<file path="src/rtl/serial_subtractor.sv">
// Bit-serial subtractor: diff = a - b with borrow-out, one bit per clock, LSB first.
// Define SUB_SATURATE_EN to clamp a negative result to zero (bout still reports the borrow).
module serial_subtractor #(
  parameter int unsigned WIDTH = 8
) (
  input  logic             clk,
  input  logic             rst,
  input  logic             start,
  input  logic [WIDTH-1:0] a,
  input  logic [WIDTH-1:0] b,
  output logic             busy,
  output logic             done,
  output logic [WIDTH-1:0] diff,
  output logic             bout,
  output logic             zero
);

  localparam int unsigned CNT_W = (WIDTH > 1) ? $clog2(WIDTH) : 1;
  localparam int unsigned RES_W = WIDTH - 1;

  typedef enum logic [1:0] {
    IDLE = 2'd0,
    RUN  = 2'd1,
    DONE = 2'd2
  } state_e;

  state_e state_q, state_d;

  logic [WIDTH-1:0] a_sh_q, a_sh_d;
  logic [WIDTH-1:0] b_sh_q, b_sh_d;
  logic [RES_W-1:0] res_q, res_d;
  logic             br_q, br_d;
  logic [CNT_W-1:0] cnt_q, cnt_d;

  logic [WIDTH-1:0] diff_q, diff_d;
  logic             bout_q, bout_d;
  logic             zero_q, zero_d;
  logic             busy_q, busy_d;
  logic             done_q, done_d;

  logic             ai, bi, d_bit, br_nxt, last_bit;
  logic [WIDTH-1:0] res_full, load_val;

  // One full-subtractor cell; the result register keeps only the bits already produced.
  assign ai       = a_sh_q[0];
  assign bi       = b_sh_q[0];
  assign d_bit    = ai ^ bi ^ br_q;
  assign br_nxt   = (~ai & bi) | (~(ai ^ bi) & br_q);
  assign last_bit = (cnt_q == CNT_W'(WIDTH - 1));
  assign res_full = {d_bit, res_q};

`ifdef SUB_SATURATE_EN
  assign load_val = br_nxt ? '0 : res_full;
`else
  assign load_val = res_full;
`endif

  // State register
  always_ff @(posedge clk or posedge rst) begin
    if (rst) begin
      state_q <= IDLE;
    end else begin
      state_q <= state_d;
    end
  end

  // Next-state logic
  always_comb begin
    state_d = state_q;
    case (state_q)
      IDLE:    if (start) state_d = RUN;
      RUN:     if (last_bit) state_d = DONE;
      DONE:    state_d = IDLE;
      default: state_d = IDLE;
    endcase
  end

  // Output/datapath next values
  always_comb begin
    a_sh_d = a_sh_q;
    b_sh_d = b_sh_q;
    res_d  = res_q;
    br_d   = br_q;
    cnt_d  = cnt_q;
    diff_d = diff_q;
    bout_d = bout_q;
    zero_d = zero_q;
    busy_d = (state_d == RUN);
    done_d = (state_d == DONE);
    case (state_q)
      IDLE: begin
        if (start) begin
          a_sh_d = a;
          b_sh_d = b;
          res_d  = '0;
          br_d   = 1'b0;
          cnt_d  = '0;
        end
      end
      RUN: begin
        a_sh_d = a_sh_q >> 1;
        b_sh_d = b_sh_q >> 1;
        res_d  = res_full[WIDTH-1:1];
        br_d   = br_nxt;
        cnt_d  = cnt_q + CNT_W'(1);
        if (last_bit) begin
          diff_d = load_val;
          bout_d = br_nxt;
          zero_d = (load_val == '0);
        end
      end
      default: ;
    endcase
  end

  // Datapath and output registers
  always_ff @(posedge clk or posedge rst) begin
    if (rst) begin
      a_sh_q <= '0;
      b_sh_q <= '0;
      res_q  <= '0;
      br_q   <= 1'b0;
      cnt_q  <= '0;
      diff_q <= '0;
      bout_q <= 1'b0;
      zero_q <= 1'b0;
      busy_q <= 1'b0;
      done_q <= 1'b0;
    end else begin
      a_sh_q <= a_sh_d;
      b_sh_q <= b_sh_d;
      res_q  <= res_d;
      br_q   <= br_d;
      cnt_q  <= cnt_d;
      diff_q <= diff_d;
      bout_q <= bout_d;
      zero_q <= zero_d;
      busy_q <= busy_d;
      done_q <= done_d;
    end
  end

  assign busy = busy_q;
  assign done = done_q;
  assign diff = diff_q;
  assign bout = bout_q;
  assign zero = zero_q;

endmodule

</file>
<file path="config.mk">
export PLATFORM = asap7
export DESIGN_NAME = serial_subtractor
export DESIGN_NICKNAME = d
export VERILOG_FILES = /design/src/rtl/serial_subtractor.sv
export SDC_FILE = /design/constraint.sdc
export NUM_CORES = 1
export LEC_CHECK = 0
export ABC_AREA = 1
export BUFFER_PORTS_ARGS = -buffer_cell BUFx4_ASAP7_75t_R
export CORE_UTILIZATION = 62
export CORNER = BC
export DETAILED_ROUTE_END_ITERATION = 6
export PLACE_DENSITY = 0.86
export SLEW_MARGIN = 30
export SYNTH_ARGS = -nofsm -noshare
export SYNTH_HDL_FRONTEND = slang
export SYNTH_SLANG_ARGS = --single-unit
</file>
<file path="constraint.sdc">
# times in ps, capacitances in fF
create_clock -name clk -period 340 [get_ports clk]
set_input_delay 17 -clock clk [delete_from_list [all_inputs] [get_ports clk]]
set_output_delay 17 -clock clk [all_outputs]
set_load 5 [all_outputs]
</file>
-- Word level (Yosys, flattened, before mapping)
Index checks and enable logic that the tools add are counted.
- bits in registers: 41
- input port bits: 19
- output and inout bits: 12
- logic and storage cells: 42
- add/subtract/negate cells: 1
- eq/ne operators: 5
- multiplexer cells: 13
- bitwise operators: 7
- reductions and logical operators: 5
- operators with widths (kind ; number):
    8-bit case mux with 2 select lines ; 2
    8-bit 2-to-1 mux ; 2
    7-bit case mux with 2 select lines ; 1
    8-bit logical NOT ; 1
    7-bit 2-to-1 mux ; 1
    3-bit case mux with 2 select lines ; 1
    2-bit by 1-bit == test with 1-bit output (second input constant) ; 2
    2-bit 2-to-1 mux ; 2
    2-bit case mux with 2 select lines ; 1
    2-bit AND reduction ; 2
    3-bit by 1-bit adder with 3-bit output (second input constant) ; 1
    3-bit == test (second input constant) ; 1
    3-bit 2-to-1 mux ; 1
    1-bit AND ; 2
    2-bit == test (second input constant) ; 1
    2-bit logical NOT ; 1
    2-bit inequality test (second input constant) ; 1
    1-bit NOT ; 2
    1-bit case mux with 2 select lines ; 1
    2-bit nonzero test ; 1
    1-bit XOR ; 2
    1-bit 2-to-1 mux ; 1
    1-bit OR ; 1

-- Logic depth before layout (Yosys ltp)
Gate-level depths: netlist of the first run.
- depth in word-level cells: 5
- mapped depth: 7
- mapped depth without buffers: 7

-- Worst setup path after synthesis of the first run
Ideal clock, no wire load.
- kind: flip-flop to flip-flop
- start: register br_q
- end: register zero_q (netlist: zero)
- library setup time: 15.3 ps
- data arrival time: 144.2 ps
- required time: 324.7 ps
- setup slack: 180.5 ps
- cell stages (with the launch flop): 8
- path buffers: 0
- clock period less this slack: 159.5 ps
- cell sequence: DFFASRHQNx1 INVx1 FAx1 INVx1 NAND2x1 NOR2x1 NAND2x1 OAI21x1
- longest elaborated chain between the ends: 2
- RTL lines (item ; RTL line ; RTL):
    start: declaration ; 32 ; logic br_q, br_d;
    start signal: assignment ; 133 ; br_q <= br_d;
    1-bit XOR ; 47 ; assign d_bit = ai ^ bi ^ br_q;
    named net d_bit ; 41 ; logic ai, bi, d_bit, br_nxt, last_bit;
    8-bit logical NOT ; 109 ; zero_d = (load_val == '0);
    end signal: assignment ; 137 ; zero_q <= zero_d;
    end: declaration ; 37 ; logic zero_q, zero_d;
The timed path passes the listed nets, and every way through them passes these cells.
A chain may end at the register's enable or synchronous reset.

==> metrics, run 1 <==
Seq/Total Area, Yosys=48.61%; Layout area overhead=22.96%; Slew @ Worst Pin=100.4 ps; pwr/cell area=25650 nW/um^2; post-synth cell types=22; DR WL/cell=1.390 um; top cells by area, synth=DFFASRHQNx1 (49%), OAI21x1 (20%), NAND2x1 (7.2%); Syn Inst Count=197; RePlAce Congestion=0.5092; minimum clock period after layout=200.9 ps; hold_sp=b[0]; Top delay family on crit path=compound AO/OA/AOI/OAI gates; ant diodes=0; Routed Antenna Nets=0; overall power=959.3 uW; reg2reg path depth=4; worst hold stages=4; # H-tree levels=2; Buf/Inv on CP=1; via-per-instance ratio=5.880; r2r startpoint=busy$_DFF_PP0_; via count=1958; Initial Util=64.68%; Fin Clk Skew=3.736 ps; layout cell share with drive strength beyond 1=22.61%; Post-Place Cell Area=35.31 um^2; Reg2Reg Setup Slack=139 ps; Crit path top cell by count=OAI21x1; Root Buffer=BUFx2; Worst-Skew Late Latency=40 ps; r2r endpoint=b_sh_q[3]$_DFFE_PP0P_; top-area cell type share of the netlist area=48.61%; clk buf depth=2; Synth top cells by count=OAI21x1 (51), DFFASRHQNx1 (39), INVx1 (33); TritonCTS Buffers=5; CTS tree=done; fmax=4.979 GHz; critical path peak fanout=16; #FFs+latches synth=39; Slew HR=68.61%; Most used DFF post-synth=DFFASRHQNx1; number of buffers added on ports=30; GRT Util Overall=7.785%; WP data required=366 ps; crit path DAT=227 ps; final period utilization=59.08%; Crit path depth=4; Die Wd=9.003 um; Remaining DRCs=0; IO Count=31; Crit Path Category=reg -> reg; Worst Hold Class=in -> reg; Finished Cell Area=37.40 um^2; dpl hpwl=325.6 um; 1st-iter DRT viols=20; post_cts resized=0; peak supply drop=0.005880 V; GRT Residual Overflow=0; Leakage Power=0.01606 uW; Worst setup EP type=flip-flop; post-synth top area cell=DFFASRHQNx1; Critical Path Max Stage Delay=59 ps; most common cell in the netlist=OAI21x1; FP Rows=25; post-CTS setup buffer count=0; CP Launch Type=flip-flop; RSZ-0062 raised after global routing=false; filler instances=232; Slowest cell on crit path=DFFASRHQNx1; Post-synth ARST share=100.0%; hold_buf cts=17; global-route wire length before repair=787 um; status=completed; vias in the first global route=1803; fin nets=302; cell area after synthesis=30.41 um^2; Die Ht=9.003 um; utilization after layout=79.53%; Setup TNS Final=0 ps; Pre-Repair DR Iteration Count=2; Core Area=47.02 um^2; final hold vios=0; setup violators final=0; warnings from Yosys=1; Reg clk slew, reported paths=27 ps; worst hold endpoint=b_sh_q[0]$_DFFE_PP0P_; pin count of the biggest net entering global routing=35; Total Wirelength=463 um; Avg Inst Size Synth=0.1544 um^2; clock sinks=39; max cap viols=0; crit-path cells=AOI21x1 > BUFx3 > OAI21x1 > OAI21x1; Die Area=81.05 um^2; Max Slew Vio Count=0
[state kept, by name, summed over array words and instances (netlist names)]
signal / flops
cnt_q: 3
zero: 1
a_sh_q: 8
br_q: 1
diff: 8
b_sh_q: 8
res_q: 7
busy: 1
bout: 1
done: 1
[metrics by stage]
step	setup slack, ps	std cells	hold slack (ps)
floorplan	180.5	235	19.42
global placement	147.2	306	37.69
detailed placement	145.5	308	37.92
CTS	141.8	333	3.634
global route	134.2	333	2.841
finish	139.1	333	4.778
[cells in the final DEF, fill, tap and decap left out, types with 9 or more instances in the layout]
cell type	instances
OAI21x1	51
BUFx4	30
INVx1	33
TIEHIx1	39
BUFx2	22
OAI22x1	9
NOR2x1	18
DFFASRHQNx1	39
NAND2x1	25
[tightest hold or removal path, delay by kind of cell]
kind,cells,cell delay [ps]
buf+inv,2,28
compound gates,1,6
simple gates,1,8
[report_power, final]
part | leakage, uW | internal [uW] | switching (uW)
sequential | 0.00436 | 274 | 58.7
combinational | 0.0111 | 183 | 331
clock | 0.000647 | 54.6 | 57.8
[cell families after synthesis]
| group | share of synthesized area (%) |
|---|---|
| other cells | 0.1438 |
| fa+ha+maj | 0.6711 |
| buf+inv | 11.51 |
| simple gates | 13.66 |
| flops | 48.61 |
| compound gates | 24.88 |
| xor+xnor | 0.5273 |
[worst max-delay path by stage]
stage	start	slack, ps	end
finish	busy$_DFF_PP0_	139	b_sh_q[3]$_DFFE_PP0P_
global route	busy$_DFF_PP0_	134	b_sh_q[4]$_DFFE_PP0P_
CTS	busy$_DFF_PP0_	142	b_sh_q[3]$_DFFE_PP0P_
detailed placement	busy$_DFF_PP0_	145	b_sh_q[3]$_DFFE_PP0P_
global placement	busy$_DFF_PP0_	147	a_sh_q[5]$_DFFE_PP0P_
floorplan	br_q$_DFFE_PP0P_	181	zero$_DFFE_PP0P_
[final cells by class]
class,count,area (um^2),area share (%)
inverter,36,1.779,4.756
tie,39,1.706,4.561
multi-input combinational,111,12.09,32.32
clock inverter,1,0.07290,0.1949
sequential,39,14.78,39.53
timing repair buffer,50,4.739,12.67
clock buffer,7,0.7727,2.066
tap,50,1.458,3.899
[routing by layer]
metal / GRT usage (%) / up-vias / routed length (um)
M1: - / 747 / -
M5: 4.308 / 0 / 29
M2: 17.17 / 1064 / 163
M4: 2.708 / 28 / 45
M7: 0 / - / 0
M3: 14.45 / 119 / 224
M6: 0 / 0 / 0
Note: power is estimated with default switching activity, not from simulation.
==> run 2, diff against run 1 <==
--- a/config.mk
+++ b/config.mk
@@ -7,10 +7,10 @@
 export LEC_CHECK = 0
 export ABC_AREA = 1
 export BUFFER_PORTS_ARGS = -buffer_cell BUFx4_ASAP7_75t_R
-export CORE_UTILIZATION = 62
+export CORE_UTILIZATION = 52
 export CORNER = BC
 export DETAILED_ROUTE_END_ITERATION = 6
-export PLACE_DENSITY = 0.86
+export PLACE_DENSITY = 0.77
 export SLEW_MARGIN = 30
 export SYNTH_ARGS = -nofsm -noshare
 export SYNTH_HDL_FRONTEND = slang
==> constraint.sdc (replaced) <==
# times in ps, capacitances in fF
create_clock -name clk -period 180 [get_ports clk]
set_input_delay 9 -clock clk [delete_from_list [all_inputs] [get_ports clk]]
set_output_delay 9 -clock clk [all_outputs]
set_load 5 [all_outputs]
==> run 2 against run 1 <==
Against the previous run: worst setup slack worse by 120 ps; routed wire length rose by 2.6%; critical path type unchanged; die area is 15% higher; register-to-register slack got worse by 120 ps; sequential cell count unchanged; cell count is 8.1% higher; clock power grew 38%; power up 88%; core utilization fell by 12 points; clock skew grew 0.35 ps; critical path depth grew 1; clock-buffer cell count is 2 lower.
==> metrics, run 2 (synthesis gave the netlist of run 1 again) <==
NetSw=855.8 uW; Slew @ Worst Pin=96.86 ps; ant diodes=0; WP data required=206 ps; final hold slack=6.920 ps; M4 routed WL=48 um; reg2reg path depth=5; setup violators final=0; layout cell share with drive strength beyond 1=27.96%; Max Slew Vio Count=0; global-route wire length before repair=824 um; CTS tree=done; via-per-instance ratio=5.561; IO Count=31; filler instances=306; Setup WS post-layout=18.20 ps; Crit Path Category=reg -> reg; r2r endpoint=b_sh_q[3]$_DFFE_PP0P_; Finished Cell Area=38.93 um^2; Worst Hold Class=in -> async; GR Util M3=14.04%; most frequent cells in the layout=OAI21x1 (51), DFFASRHQNx1 (39), TIEHIx1 (39), BUFx2 (39), INVx1 (33); Die Ht=9.647 um; pin count of the biggest net entering global routing=40; dpl hpwl=322.5 um; # H-tree levels=2; FF/Latch Area=14.78 um^2; number of buffers added on ports=30; critical path peak fanout=8; 1st-iter DRT viols=13; Reg clk slew, reported paths=28 ps; max cap viols=0; Sw Ratio=47.44%; r2r startpoint=done$_DFF_PP0_; Remaining DRCs=0; Initial Util=52.84%; M4 usage=2.993%; Fin Clk Skew=4.082 ps; Layout area overhead=28.00%; FP Rows=28; fin nets=324; Die Area=93.06 um^2; Reg2Reg Setup Slack=18 ps; GRT Residual Overflow=0; Total Wirelength=475 um; vias in the first global route=1922; final hold vios=0; clk buf depth=2; status=completed; worst slack at placement=21.29 ps; Worst setup EP type=flip-flop; Die Wd=9.647 um; Routed Antenna Nets=0; Combinational Power Share=56.9%; M2 WL=170 um; RSZ-0062 raised after global routing=false; total area of multi-input combinational cells=12.09 um^2; Post-Place Cell Area=35.93 um^2; DR WL/cell=1.319 um; Core Area=57.56 um^2; pwr/cell area=46340 nW/um^2; cell-internal power=948.0 uW; GRT Util Overall=7.099%; post-CTS setup buffer count=0; commonest non-fill, non-tap cell in the layout=OAI21x1; fmax=6.181 GHz; DR WL M3=239 um; minimum clock period after layout=161.8 ps; gr busiest metal=M2; overall power=1804 uW; hold_buf cts=33; Setup TNS Final=0 ps; Root Buffer=BUFx2; CP Launch Type=flip-flop; Reg power frac=34.6%; TritonCTS Buffers=5; clock share of power=8.5%; Pre-Repair DR Iteration Count=3; Leakage Power=0.01713 uW; crit path DAT=188 ps; final period utilization=89.89%; peak supply drop=0.01462 V; via count=2002; post_cts resized=0; Slew HR=69.73%; RePlAce Congestion=0.5389; clock sinks=39; M2 Resource Use GR=15.45%; Worst-Skew Late Latency=40 ps
## run 2: cell types whose count changed in the layout (fill, tap and decap cells not counted), sizes merged
| cell | change |
|---|---|
| INV | +1 |
| BUF | +20 |
## run 2: power by group through the flow
stage	clock, uW	combinational (uW)	sequential (uW)
finish	154	1030	624
global route	165	1080	633
CTS	156	1030	625
detailed placement	0	1010	636
global placement	0	1010	633
floorplan	0	932	628
## run 2: metal layers
metal | up-vias | share of wire [%]
M1 | 789 | -
M2 | 1083 | 36
M3 | 106 | 50
M4 | 24 | 10
M5 | 0 | 3.6
M6 | 0 | 0
M7 | - | 0
## run 2: layout make-up
cell class / instances / area share (%)
inverters: 36 / 4.569
repair buffers: 72 / 16.48
well taps: 56 / 4.195
multi-input cells: 111 / 31.05
clock inverters: 2 / 0.4120
clock buffers: 5 / 0.9363
tie cells: 39 / 4.382
flip-flops and latches: 39 / 37.98
## run 2: through the flow
stage,utilization [%],std cells
2_1_floorplan,-,235
3_3_place_gp,62.41,319
3_5_place_dp,62.41,319
4_1_cts,67.50,359
5_1_grt,67.63,360
6_report,67.63,360
## run 2: worst max path at each step
| stage | slack, ps | cells after the start | from | to |
|---|---|---|---|---|
| after floorplan | 21 | 7 | br_q$_DFFE_PP0P_ | zero$_DFFE_PP0P_ |
| after global placement | 24 | 7 | br_q$_DFFE_PP0P_ | zero$_DFFE_PP0P_ |
| after detailed placement | 21 | 7 | br_q$_DFFE_PP0P_ | zero$_DFFE_PP0P_ |
| after CTS | 19 | 5 | done$_DFF_PP0_ | b_sh_q[6]$_DFFE_PP0P_ |
| after global routing | 12 | 4 | busy$_DFF_PP0_ | b_sh_q[4]$_DFFE_PP0P_ |
| final | 18 | 5 | done$_DFF_PP0_ | b_sh_q[3]$_DFFE_PP0P_ |
## run 2: worst max-delay path, stage by stage, from the launching register on
cell	delay (ps)
DFFASRHQNx1	55
INVx4	10
AOI21x1	33
BUFx6f	26
OAI21x1	11
OAI21x1	10
==> run 3, diff against run 2 <==
==> constraint.sdc (replaced) <==
# times in ps, capacitances in fF
create_clock -name clk -period 180 [get_ports clk]
set_input_delay 0 -clock clk [delete_from_list [all_inputs] [get_ports clk]]
set_output_delay 0 -clock clk [all_outputs]
set_load 5 [all_outputs]
==> run 3 against run 2 <==
Against the previous run: the run now ends with negative hold slack unresolved; power increased by 5.8%; worst hold slack got worse by 7.9 ps; fmax decreased by 0.41%; clock power increased by 67%; clock skew decreased by 1.2 ps; global-route usage increased by 0.20 points; final area increased by 2.0%; sequential cell count unchanged; critical path type unchanged.
==> metrics, run 3 (synthesis gave the netlist of run 1 again) <==
cell-internal power=1050 uW; RSZ-0062 raised after global routing=false; post-CTS setup buffer count=0; dpl hpwl=332.7 um; Critical Path Max Stage Delay=59 ps; Reg clk slew, reported paths=25 ps; most frequent cells in the layout=OAI21x1 (51), BUFx2 (44), DFFASRHQNx1 (39), TIEHIx1 (39), INVx1 (33); FP Rows=28; Die Wd=9.647 um; TritonCTS Buffers=5; r2r startpoint=busy$_DFF_PP0_; Fin Clk Skew=2.916 ps; Leakage Power=0.01780 uW; CP Launch Type=flip-flop; final hold slack=-0.9793 ps; Worst-Skew Late Latency=39 ps; Total Wirelength=502 um; status=finished, violations left; filler instances=308; minimum clock period after layout=162.5 ps; final period utilization=90.26%; Remaining DRCs=0; fmax=6.155 GHz; Reg power frac=32.7%; number of buffers added on ports=30; Buf/Inv on CP=0; GRT Util Overall=7.302%; Layout area overhead=30.58%; Sw Ratio=44.99%; pwr/cell area=48050 nW/um^2; clock sinks=39; Pre-Repair DR Iteration Count=2; commonest non-fill, non-tap cell in the layout=OAI21x1; # H-tree levels=2; ant diodes=0; final hold vios=2; Top delay family on crit path=simple AND/OR/NAND/NOR gates; Initial Util=52.84%; via count=2041; WP data required=205 ps; Slew @ Worst Pin=97.03 ps; CTS tree=done; Die Ht=9.647 um; global-route wire length before repair=848 um; fin nets=329; r2r endpoint=zero$_DFFE_PP0P_; Combinational Power Share=53.8%; IO Count=31; peak supply drop=0.01185 V; post_cts resized=0; RePlAce Congestion=0.5396; Reg2Reg Setup Slack=18 ps; clock share of power=13.5%; 1st-iter DRT viols=25; Core Area=57.56 um^2; NetSw=858.6 uW; crit-path cells=NOR2x2 > NAND3x1 > OAI21x1; setup violators final=0; crit path DAT=188 ps; Die Area=93.06 um^2; utilization after layout=69.00%; layout cell share with drive strength beyond 1=29.35%; GRT Residual Overflow=0; failing checks=negative hold slack; hold_buf cts=36; Max Slew Vio Count=0; Worst Hold Class=in -> async; vias in the first global route=1960; max cap viols=0; Root Buffer=BUFx2; Crit Path Category=reg -> reg; Routed Antenna Nets=0; Setup TNS Final=0 ps; Slew HR=69.68%; clk buf depth=2; via-per-instance ratio=5.577; Slowest cell on crit path=DFFASRHQNx1; Worst setup EP type=flip-flop; pin count of the biggest net entering global routing=40; DR WL/cell=1.372 um; critical path peak fanout=11; reg2reg path depth=3
-- run 3: cell count changes in the layout (fill, tap and decap cells not counted), sizes merged --
cell | before | now
INV | 38 | 36
BUF | 77 | 85
-- run 3: worst max-delay path by stage --
| stage | from | endpoint | slack [ps] | cells after the start |
|---|---|---|---|---|
| after floorplan | br_q$_DFFE_PP0P_ | zero$_DFFE_PP0P_ | 21 | 7 |
| after global placement | br_q$_DFFE_PP0P_ | zero$_DFFE_PP0P_ | 23 | 7 |
| after detailed placement | busy$_DFF_PP0_ | diff[4]$_DFFE_PP0P_ | 22 | 3 |
| after CTS | busy$_DFF_PP0_ | zero$_DFFE_PP0P_ | 18 | 3 |
| after global routing | busy$_DFF_PP0_ | zero$_DFFE_PP0P_ | 13 | 3 |
| final | busy$_DFF_PP0_ | zero$_DFFE_PP0P_ | 18 | 3 |
-- run 3: layout make-up --
cell class	count	area [um^2]	share of cell area [%]
clock buffer	8	1.064	2.680
timing repair buffer	77	6.663	16.78
tap	56	1.633	4.112
inverter	36	1.779	4.479
multi-input combinational	111	12.09	30.43
tie	39	1.706	4.295
sequential	39	14.78	37.22
-- run 3: worst reg2reg max path: stages (launching register included) --
cell and delay (ps):
DFFASRHQNx1 59, NOR2x2 27, NAND3x1 41, OAI21x1 22
-- run 3: routing by layer --
layer | GRT usage [%] | vias to the layer above | routed length, um
M1 | - | 800 | -
M2 | 15.81 | 1116 | 185
M3 | 14.94 | 102 | 254
M4 | 2.812 | 23 | 45
M5 | 2.129 | 0 | 16
M6 | 0 | 0 | 0
M7 | 0 | - | 0
-- run 3: stage by stage --
stage | hold WS (ps) | instances | total power, uW | worst slack (ps) | area (um^2)
floorplan | 2.415 | 235 | 1561 | 20.50 | 32.08
global placement | 20.78 | 319 | 1632 | 23.42 | 35.81
detailed placement | 20.88 | 319 | 1642 | 21.58 | 35.81
CTS | 0.6682 | 363 | 1913 | 17.96 | 39.50
global route | 0.2690 | 366 | 1975 | 13.22 | 39.72
finish | -0.9793 | 366 | 1909 | 17.53 | 39.72
-- run 3: power by group through the flow --
stage / registers (uW) / clock network (uW) / logic (uW)
after detailed placement: 636 / 0 / 1010
after floorplan: 628 / 0 / 932
after global placement: 633 / 0 / 999
final: 625 / 257 / 1030
after CTS: 626 / 259 / 1030
after global routing: 633 / 269 / 1070
